===== src/rtl/mips_ctrl_pkg.sv =====
// Shared encodings for the MIPS32 multicycle control FSM: states, opcodes,
// datapath mux codes and trap causes.
package mips_ctrl_pkg;

    typedef enum logic [3:0] {
        S_IDLE, S_FETCH, S_DECODE, S_MEMADR, S_MEMRD, S_MEMWB, S_MEMWR,
        S_EXEC, S_ALUWB, S_IMMEX, S_IMMWB, S_BRANCH, S_JUMP, S_TRAP
    } stateT;

    localparam logic [5:0] OP_RTYPE = 6'b000000;
    localparam logic [5:0] OP_LW    = 6'b100011;
    localparam logic [5:0] OP_SW    = 6'b101011;
    localparam logic [5:0] OP_ADDI  = 6'b001000;
    localparam logic [5:0] OP_SLTI  = 6'b001010;
    localparam logic [5:0] OP_BEQ   = 6'b000100;
    localparam logic [5:0] OP_BNE   = 6'b000101;
    localparam logic [5:0] OP_J     = 6'b000010;

    typedef enum logic [1:0] {
        ALU_ADD = 2'b00, ALU_SUB = 2'b01, ALU_FUNCT = 2'b10, ALU_SLT = 2'b11
    } aluOpT;

    typedef enum logic [1:0] {
        PC_ALU = 2'b00, PC_ALUOUT = 2'b01, PC_JUMP = 2'b10
    } pcSourceT;

    typedef enum logic [1:0] {
        SRCB_RT = 2'b00, SRCB_FOUR = 2'b01, SRCB_IMM = 2'b10, SRCB_IMM_SHL2 = 2'b11
    } aluSrcBT;

    typedef enum logic [1:0] {
        TC_NONE = 2'b00, TC_ILLEGAL = 2'b01, TC_MEM_TIMEOUT = 2'b10
    } trapCauseT;

    // States that hold the unified memory port and wait on mem_ready.
    function automatic logic isWaitState(stateT s);
        return (s == S_FETCH) || (s == S_MEMRD) || (s == S_MEMWR);
    endfunction

endpackage


===== src/rtl/mips_multicycle_ctrl_if.sv =====
// Controller <-> datapath signal bundle; master is the controller, slave the datapath.
interface mips_multicycle_ctrl_if #(
    parameter int CNT_W = 32
);
    logic [5:0]       opcode;
    logic             zero;
    logic             mem_ready;
    logic             mem_read;
    logic             mem_write;
    logic             iord;
    logic             ir_write;
    logic             pc_en;
    logic [1:0]       pc_source;
    logic             alu_src_a;
    logic [1:0]       alu_src_b;
    logic [1:0]       alu_op;
    logic             reg_dst;
    logic             mem_to_reg;
    logic             reg_write;
    logic             trap;
    logic [1:0]       trap_cause;
    logic [CNT_W-1:0] instr_retired;

    modport master (
        input  opcode, zero, mem_ready,
        output mem_read, mem_write, iord, ir_write, pc_en, pc_source,
               alu_src_a, alu_src_b, alu_op, reg_dst, mem_to_reg, reg_write,
               trap, trap_cause, instr_retired
    );

    modport slave (
        output opcode, zero, mem_ready,
        input  mem_read, mem_write, iord, ir_write, pc_en, pc_source,
               alu_src_a, alu_src_b, alu_op, reg_dst, mem_to_reg, reg_write,
               trap, trap_cause, instr_retired
    );
endinterface


===== src/rtl/ctrl_wait_timer.sv =====
// Clear/enable wait counter; flags the cycle on which the wait budget runs out.
module ctrl_wait_timer #(
    parameter int MEM_TIMEOUT = 255
) (
    input  logic clk,
    input  logic rst_n,
    input  logic clr,
    input  logic en,
    output logic expired
);
    localparam int W = $clog2(MEM_TIMEOUT + 1);
    localparam logic [W-1:0] LAST = W'(MEM_TIMEOUT - 1);

    logic [W-1:0] cnt;

    // NOTE: sequential state uses non-blocking assignments so every flop samples pre-edge values.
    always_ff @(posedge clk or negedge rst_n) begin
        if (!rst_n) begin
            cnt <= '0;
        end else if (clr) begin
            cnt <= '0;
        end else if (en) begin
            cnt <= cnt + W'(1);
        end
    end

    // This cycle's increment would make the count reach MEM_TIMEOUT.
    assign expired = en && (cnt == LAST);
endmodule


===== src/rtl/mips_multicycle_ctrl.sv =====
// Moore control FSM for the MIPS32 multicycle datapath with memory-wait timeout
// and illegal-opcode trap.
module mips_multicycle_ctrl
    import mips_ctrl_pkg::*;
#(
    parameter int MEM_TIMEOUT = 255,
    parameter int CNT_W       = 32
) (
    input logic                   clk,
    input logic                   rst_n,
    mips_multicycle_ctrl_if.master bus
);
    stateT            state;
    trapCauseT        trapCause;
    logic [CNT_W-1:0] instrRetired;
    logic             waiting;
    logic             timeout;

    assign waiting = isWaitState(state) && !bus.mem_ready;

    ctrl_wait_timer #(.MEM_TIMEOUT(MEM_TIMEOUT)) waitTimer (
        .clk     (clk),
        .rst_n   (rst_n),
        .clr     (!waiting),
        .en      (waiting),
        .expired (timeout)
    );

    always_ff @(posedge clk or negedge rst_n) begin
        if (!rst_n) begin
            state        <= S_IDLE;
            trapCause    <= TC_NONE;
            instrRetired <= '0;
        end else begin
            case (state)
                S_IDLE:   state <= S_FETCH;
                S_FETCH: begin
                    if (bus.mem_ready) begin
                        state <= S_DECODE;
                    end else if (timeout) begin
                        state     <= S_TRAP;
                        trapCause <= TC_MEM_TIMEOUT;
                    end
                end
                S_DECODE: begin
                    case (bus.opcode)
                        OP_RTYPE:        state <= S_EXEC;
                        OP_LW, OP_SW:    state <= S_MEMADR;
                        OP_ADDI, OP_SLTI: state <= S_IMMEX;
                        OP_BEQ, OP_BNE:  state <= S_BRANCH;
                        OP_J:            state <= S_JUMP;
                        default: begin
                            state     <= S_TRAP;
                            trapCause <= TC_ILLEGAL;
                        end
                    endcase
                end
                S_MEMADR: state <= (bus.opcode == OP_SW) ? S_MEMWR : S_MEMRD;
                S_MEMRD: begin
                    if (bus.mem_ready) begin
                        state <= S_MEMWB;
                    end else if (timeout) begin
                        state     <= S_TRAP;
                        trapCause <= TC_MEM_TIMEOUT;
                    end
                end
                S_MEMWR: begin
                    if (bus.mem_ready) begin
                        state        <= S_FETCH;
                        instrRetired <= instrRetired + CNT_W'(1);
                    end else if (timeout) begin
                        state     <= S_TRAP;
                        trapCause <= TC_MEM_TIMEOUT;
                    end
                end
                S_EXEC:   state <= S_ALUWB;
                S_IMMEX:  state <= S_IMMWB;
                S_MEMWB, S_ALUWB, S_IMMWB, S_BRANCH, S_JUMP: begin
                    state        <= S_FETCH;
                    instrRetired <= instrRetired + CNT_W'(1);
                end
                S_TRAP:   state <= S_TRAP;
                default:  state <= S_IDLE;
            endcase
        end
    end

    // NOTE: every output gets a default before the case so no latch is inferred.
    always_comb begin
        bus.mem_read   = 1'b0;
        bus.mem_write  = 1'b0;
        bus.iord       = 1'b0;
        bus.ir_write   = 1'b0;
        bus.pc_en      = 1'b0;
        bus.pc_source  = PC_ALU;
        bus.alu_src_a  = 1'b0;
        bus.alu_src_b  = SRCB_RT;
        bus.alu_op     = ALU_ADD;
        bus.reg_dst    = 1'b0;
        bus.mem_to_reg = 1'b0;
        bus.reg_write  = 1'b0;
        case (state)
            S_FETCH: begin
                bus.mem_read  = 1'b1;
                bus.ir_write  = bus.mem_ready;
                bus.pc_en     = bus.mem_ready;
                bus.alu_src_b = SRCB_FOUR;
            end
            S_DECODE: bus.alu_src_b = SRCB_IMM_SHL2;
            S_MEMADR: begin
                bus.alu_src_a = 1'b1;
                bus.alu_src_b = SRCB_IMM;
            end
            S_MEMRD: begin
                bus.mem_read = 1'b1;
                bus.iord     = 1'b1;
            end
            S_MEMWB: begin
                bus.reg_write  = 1'b1;
                bus.mem_to_reg = 1'b1;
            end
            S_MEMWR: begin
                bus.mem_write = 1'b1;
                bus.iord      = 1'b1;
            end
            S_EXEC: begin
                bus.alu_src_a = 1'b1;
                bus.alu_op    = ALU_FUNCT;
            end
            S_ALUWB: begin
                bus.reg_write = 1'b1;
                bus.reg_dst   = 1'b1;
            end
            S_IMMEX: begin
                bus.alu_src_a = 1'b1;
                bus.alu_src_b = SRCB_IMM;
                bus.alu_op    = (bus.opcode == OP_SLTI) ? ALU_SLT : ALU_ADD;
            end
            S_IMMWB: bus.reg_write = 1'b1;
            S_BRANCH: begin
                bus.alu_src_a = 1'b1;
                bus.alu_op    = ALU_SUB;
                bus.pc_source = PC_ALUOUT;
                bus.pc_en     = (bus.opcode == OP_BEQ) ? bus.zero : !bus.zero;
            end
            S_JUMP: begin
                bus.pc_source = PC_JUMP;
                bus.pc_en     = 1'b1;
            end
            default: ;
        endcase
    end

    assign bus.trap          = (state == S_TRAP);
    assign bus.trap_cause    = trapCause;
    assign bus.instr_retired = instrRetired;
endmodule


===== src/flat_wrapper.sv =====
// flat-port wrapper written by rule: the top's interface ports become plain ports
module mips_multicycle_ctrl_flat import mips_ctrl_pkg::*;
#(
    parameter int MEM_TIMEOUT = 255,
    parameter int CNT_W       = 32
)
  (clk, rst_n, bus_opcode, bus_zero, bus_mem_ready, bus_mem_read, bus_mem_write, bus_iord, bus_ir_write, bus_pc_en, bus_pc_source, bus_alu_src_a, bus_alu_src_b, bus_alu_op, bus_reg_dst, bus_mem_to_reg, bus_reg_write, bus_trap, bus_trap_cause, bus_instr_retired);
  mips_multicycle_ctrl_if #(.CNT_W(CNT_W)) bus_i ();
  input logic clk;
  input logic rst_n;
  input wire logic [$bits(bus_i.opcode)-1:0] bus_opcode;
  input wire logic [$bits(bus_i.zero)-1:0] bus_zero;
  input wire logic [$bits(bus_i.mem_ready)-1:0] bus_mem_ready;
  output wire logic [$bits(bus_i.mem_read)-1:0] bus_mem_read;
  output wire logic [$bits(bus_i.mem_write)-1:0] bus_mem_write;
  output wire logic [$bits(bus_i.iord)-1:0] bus_iord;
  output wire logic [$bits(bus_i.ir_write)-1:0] bus_ir_write;
  output wire logic [$bits(bus_i.pc_en)-1:0] bus_pc_en;
  output wire logic [$bits(bus_i.pc_source)-1:0] bus_pc_source;
  output wire logic [$bits(bus_i.alu_src_a)-1:0] bus_alu_src_a;
  output wire logic [$bits(bus_i.alu_src_b)-1:0] bus_alu_src_b;
  output wire logic [$bits(bus_i.alu_op)-1:0] bus_alu_op;
  output wire logic [$bits(bus_i.reg_dst)-1:0] bus_reg_dst;
  output wire logic [$bits(bus_i.mem_to_reg)-1:0] bus_mem_to_reg;
  output wire logic [$bits(bus_i.reg_write)-1:0] bus_reg_write;
  output wire logic [$bits(bus_i.trap)-1:0] bus_trap;
  output wire logic [$bits(bus_i.trap_cause)-1:0] bus_trap_cause;
  output wire logic [$bits(bus_i.instr_retired)-1:0] bus_instr_retired;
  assign bus_i.opcode = bus_opcode;
  assign bus_i.zero = bus_zero;
  assign bus_i.mem_ready = bus_mem_ready;
  assign bus_mem_read = bus_i.mem_read;
  assign bus_mem_write = bus_i.mem_write;
  assign bus_iord = bus_i.iord;
  assign bus_ir_write = bus_i.ir_write;
  assign bus_pc_en = bus_i.pc_en;
  assign bus_pc_source = bus_i.pc_source;
  assign bus_alu_src_a = bus_i.alu_src_a;
  assign bus_alu_src_b = bus_i.alu_src_b;
  assign bus_alu_op = bus_i.alu_op;
  assign bus_reg_dst = bus_i.reg_dst;
  assign bus_mem_to_reg = bus_i.mem_to_reg;
  assign bus_reg_write = bus_i.reg_write;
  assign bus_trap = bus_i.trap;
  assign bus_trap_cause = bus_i.trap_cause;
  assign bus_instr_retired = bus_i.instr_retired;
  mips_multicycle_ctrl #(.MEM_TIMEOUT(MEM_TIMEOUT), .CNT_W(CNT_W)) u_core (.clk(clk), .rst_n(rst_n), .bus(bus_i));
endmodule

===== config.mk =====
export PLATFORM = asap7
export DESIGN_NAME = mips_multicycle_ctrl_flat
export DESIGN_NICKNAME = d
export VERILOG_FILES = /design/src/rtl/mips_ctrl_pkg.sv /design/src/rtl/mips_multicycle_ctrl_if.sv /design/src/rtl/ctrl_wait_timer.sv /design/src/rtl/mips_multicycle_ctrl.sv /design/src/flat_wrapper.sv
export SDC_FILE = /design/constraint.sdc
export NUM_CORES = 1
export LEC_CHECK = 0
export BUFFER_PORTS_ARGS = -buffer_cell BUFx4_ASAP7_75t_R
export CORE_MARGIN = 1.5
export CORE_UTILIZATION = 51
export CORNER = TC
export CTS_CLUSTER_SIZE = 40
export DETAILED_ROUTE_END_ITERATION = 16
export HOLD_SLACK_MARGIN = 12.0
export PLACE_DENSITY = 0.78
export SKIP_CTS_REPAIR_TIMING = 1
export SYNTH_ARGS = -nofsm -noshare
export SYNTH_HDL_FRONTEND = slang
export SYNTH_SLANG_ARGS = --single-unit

===== constraint.sdc =====
# times in ps, capacitances in fF
create_clock -name clk -period 275 [get_ports clk]
set_input_delay 55 -clock clk [delete_from_list [all_inputs] [get_ports clk]]
set_output_delay 55 -clock clk [all_outputs]
set_load 2 [all_outputs]

==> reports/results.tsv <==
stage	metric	value	unit
cts	CTS Root Cell	BUFx2_ASAP7_75t_R	
timing	Slew Limit Fails	0	
yosys	flops & latches, synth	46	
placement	dpl cell area	54.2	sq um
routing	initial drt markers	118	
yosys	Mapped Area	41.1	sq um
placement	half-perimeter wire length of the detailed placement result	678	microns
power_and_ir_drop	overall power	1.40	mW
power_and_ir_drop	relative contribution of sequential cells to total power	0.226	
power_and_ir_drop	leakage component of the power	58.0	nW
cts	clock latency at the later pin of the worst-skew pair	56	ps
yosys	Netlist cell types	31	
worst_setup_path	R2R Path Start	u_core.state[0]$_DFF_PN0_	
timing	relative slew slack	0.594	
floorplanning	starting density of the core	0.533	
cts	Clock Sink Count	46	
min_path	type of the tightest min-delay check	in2async	
floorplanning	width of the chip	12.0	microns
global_routing	final global-route overflow total	0	
routing	Vias per Instance	6.47	
power_and_ir_drop	Internal Dissipation	0.868	mW
timing	RSZ-0062 raised after global routing	yes	
routing	number of iterations in the first detailed-routing pass	4	
global_routing	routing layer with the top usage in global route	M2	
finish	leading cell type in the layout, fill and taps excluded	BUFx3_ASAP7_75t_R	
timing	total of endpoints with negative setup slack in the final report	59	
finish	Layout Cell Area excl Fill	59.5	sq um
finish	commonest cells after routing, fill and taps aside	BUFx3_ASAP7_75t_R (58), BUFx4_ASAP7_75t_R (46), DFFASRHQNx1_ASAP7_75t_R (46), TIEHIx1_ASAP7_75t_R (46), INVx1_ASAP7_75t_R (43)	
outcome	failing checks	negative setup slack	
finish	synth-to-layout area growth	44.9	%
placement	number of port buffers	59	
finish	final net count	474	
cts	clock tree buffer depth	2	
finish	share of final-layout standard cells stronger than drive strength 1	0.456	
power_and_ir_drop	Net Sw Power	0.535	mW
flow_run	max-cap check violation count	0	
worst_setup_path	data required time of the worst path	220	ps
global_routing	GRT Resource Usage Total	0.0733	
worst_setup_path	worst-path fanout max	2	
yosys	fraction of registers with async set/reset	1.00	
cts	H-Tree Depth	2	
floorplanning	Placeable Area	77.0	sq um
routing	DRC errors left	0	
routing	remaining antenna violation count	0	
worst_setup_path	startpoint types	register	
timing	fraction of the cycle the final worst path needs	1.24	
floorplanning	Total Die Area	143	sq um
timing	transition time at the pin with the least slew margin	130	ps
power_and_ir_drop	combinational group share of total power	0.695	
global_routing	first-pass GRT wire length	1450	microns
routing	final wirelength	981	microns
power_and_ir_drop	net switching share of the total power	0.381	
worst_setup_path	nature of the critical path endpoint	primary output	
routing	Via Count	3420	
placement	setup slack at placement	-23.8	ps
outcome	result of the run	finished with violations	
worst_setup_path	number of cell instances on the worst register-to-register path	10	
global_routing	M2 capacity usage during global routing	0.160	
cts	Num CTS Buffers	5	
yosys	Syn. warnings	1	
finish	final cell utilization of the core	0.773	
floorplanning	number of standard-cell rows in the floorplan	32	
timing	Layout Skew	5.03	ps
cts	CTS tree	built	
global_routing	largest net degree at the start of global routing	47	
worst_setup_path	end of the worst register-to-register path	u_core.bus.instr_retired[30]$_DFFE_PN0P_	
power_and_ir_drop	worst ir drop on vdd	6760	uV
yosys	most used flip-flop cell after synthesis	DFFASRHQNx1_ASAP7_75t_R	
floorplanning	Die Ht	12.0	microns
timing	final hold violation count	0	
global_routing	global-route M4 utilization	0.0285	
global_routing	M3 track utilization from global routing	0.148	
power_and_ir_drop	clock network fraction of total power	0.079	
worst_setup_path	arrival time of the worst setup path	285	ps
global_routing	via count of the first global-routing pass	3072	
yosys	gate count after technology mapping	292	
timing	final setup margin	-65.2	ps
worst_setup_path	worst setup path category	reg2out	
placement	final RePlAce weighted congestion	0.530	
timing	setup tns final	-1851	ps
timing	final period demand of the worst path	340	ps
routing	post-detailed-route wirelength per cell	1.85	microns
power_and_ir_drop	Power Dens Cells	23600	nW/um^2
yosys	sequential-to-total area share from yosys stat	0.425	
finish	fill cell total of the finished layout	372	
timing	maximum clock frequency	2.94	GHz
worst_setup_path	r2r setup slk	-43	ps
finish	total inserted antenna cells	0	
floorplanning	count of pins on the block boundary	60	
cts	Worst-path clk slew	40	ps
yosys	Avg Synthesized Cell Area	0.141	sq um
## critical path, cell delays in order (launching register included)
cell and delay, ps:
DFFASRHQNx1_ASAP7_75t_R 68, BUFx6f_ASAP7_75t_R 24, INVx4_ASAP7_75t_R 7, AND3x4_ASAP7_75t_R 26
AND4x1_ASAP7_75t_R 29, AND4x1_ASAP7_75t_R 34, AO21x1_ASAP7_75t_R 21, BUFx4f_ASAP7_75t_R 19
## worst max path at each step
| stage | startpoint | to | cells after the start |
|---|---|---|---|
| CTS | u_core.state[0]$_DFF_PN0_ | bus_alu_op[0] | 7 |
| global placement | u_core.bus.instr_retired[4]$_DFFE_PN0P_ | u_core.bus.instr_retired[15]$_DFFE_PN0P_ | 5 |
| floorplan | u_core.bus.instr_retired[4]$_DFFE_PN0P_ | u_core.bus.instr_retired[26]$_DFFE_PN0P_ | 6 |
| finish | u_core.state[0]$_DFF_PN0_ | bus_alu_op[1] | 7 |
| global route | u_core.state[0]$_DFF_PN0_ | bus_alu_op[1] | 7 |
| detailed placement | u_core.bus.instr_retired[6]$_DFFE_PN0P_ | u_core.bus.instr_retired[15]$_DFFE_PN0P_ | 5 |
## power groups by stage
stage / Clock, mW / Combinational, mW / Sequential (mW)
floorplan: 0 / 0.517 / 0.330
global placement: 0 / 0.794 / 0.322
detailed placement: 0 / 0.802 / 0.324
CTS: 0.111 / 0.806 / 0.316
global route: 0.117 / 1.01 / 0.322
finish: 0.111 / 0.975 / 0.317
## final cells by class
type | instances | area [sq um] | area share
inverter | 46 | 2.10 | 0.0353
clock buffer | 8 | 0.816 | 0.0137
multi-input combinational | 191 | 22.0 | 0.369
tap | 64 | 1.87 | 0.0314
timing repair buffer | 128 | 13.3 | 0.223
tie | 46 | 2.01 | 0.0338
sequential | 46 | 17.4 | 0.293
## flip-flops by register name, indices dropped and copies added, names as in the netlist
register                  flops
u_core.state                  4
u_core.bus.instr_retired     32
u_core.waitTimer.cnt          8
u_core.bus.trap_cause         2
## per-stage QoR
stage               instances  hold WS, ps
floorplan                 337         33.8
global placement          493         57.8
detailed placement        493         58.3
CTS                       501         13.2
global route              529         24.7
finish                    529         19.4
## kinds of logic (layout without fill, tap and decap cells)
| kind of cell | Yosys count | count (layout) | synth area share |
|---|---|---|---|
| compound gates | 36 | 39 | 0.0984 |
| xor+xnor | 33 | 33 | 0.132 |
| buf+inv | 58 | 182 | 0.0728 |
| flops | 46 | 46 | 0.425 |
| other cells | 1 | 46 | 0.00107 |
| simple gates | 118 | 119 | 0.271 |
## Yosys cell counts (2+ instances only)
| master | number | area, sq um |
|---|---|---|
| DFFASRHQNx1_ASAP7_75t_R | 46 | 17.4 |
| XOR2x2_ASAP7_75t_R | 3 | 0.481 |
| AO21x1_ASAP7_75t_R | 11 | 0.962 |
| XNOR2x1_ASAP7_75t_R | 8 | 1.40 |
| OA21x2_ASAP7_75t_R | 10 | 1.02 |
| NAND2x1_ASAP7_75t_R | 8 | 0.700 |
| AND2x2_ASAP7_75t_R | 13 | 1.14 |
| AOI21x1_ASAP7_75t_R | 3 | 0.350 |
| BUFx2_ASAP7_75t_R | 9 | 0.656 |
| OR5x1_ASAP7_75t_R | 10 | 1.17 |
| AND4x1_ASAP7_75t_R | 5 | 0.510 |
| OA211x2_ASAP7_75t_R | 3 | 0.350 |
| BUFx3_ASAP7_75t_R | 2 | 0.175 |
| OR4x1_ASAP7_75t_R | 25 | 2.55 |
| NOR2x1_ASAP7_75t_R | 9 | 0.787 |
| OR3x1_ASAP7_75t_R | 24 | 2.10 |
| XNOR2x2_ASAP7_75t_R | 22 | 3.53 |
| INVx1_ASAP7_75t_R | 46 | 2.01 |
| OAI21x1_ASAP7_75t_R | 3 | 0.350 |
| OR2x2_ASAP7_75t_R | 8 | 0.700 |
| AND3x1_ASAP7_75t_R | 14 | 1.22 |
## layer usage
metal,part of all wire,wire length [microns]
M2,0.33,320
M4,0.14,133
M5,0.023,23
M3,0.51,503
M7,0,0
M6,0,0
(Power assumes the default switching activity.)
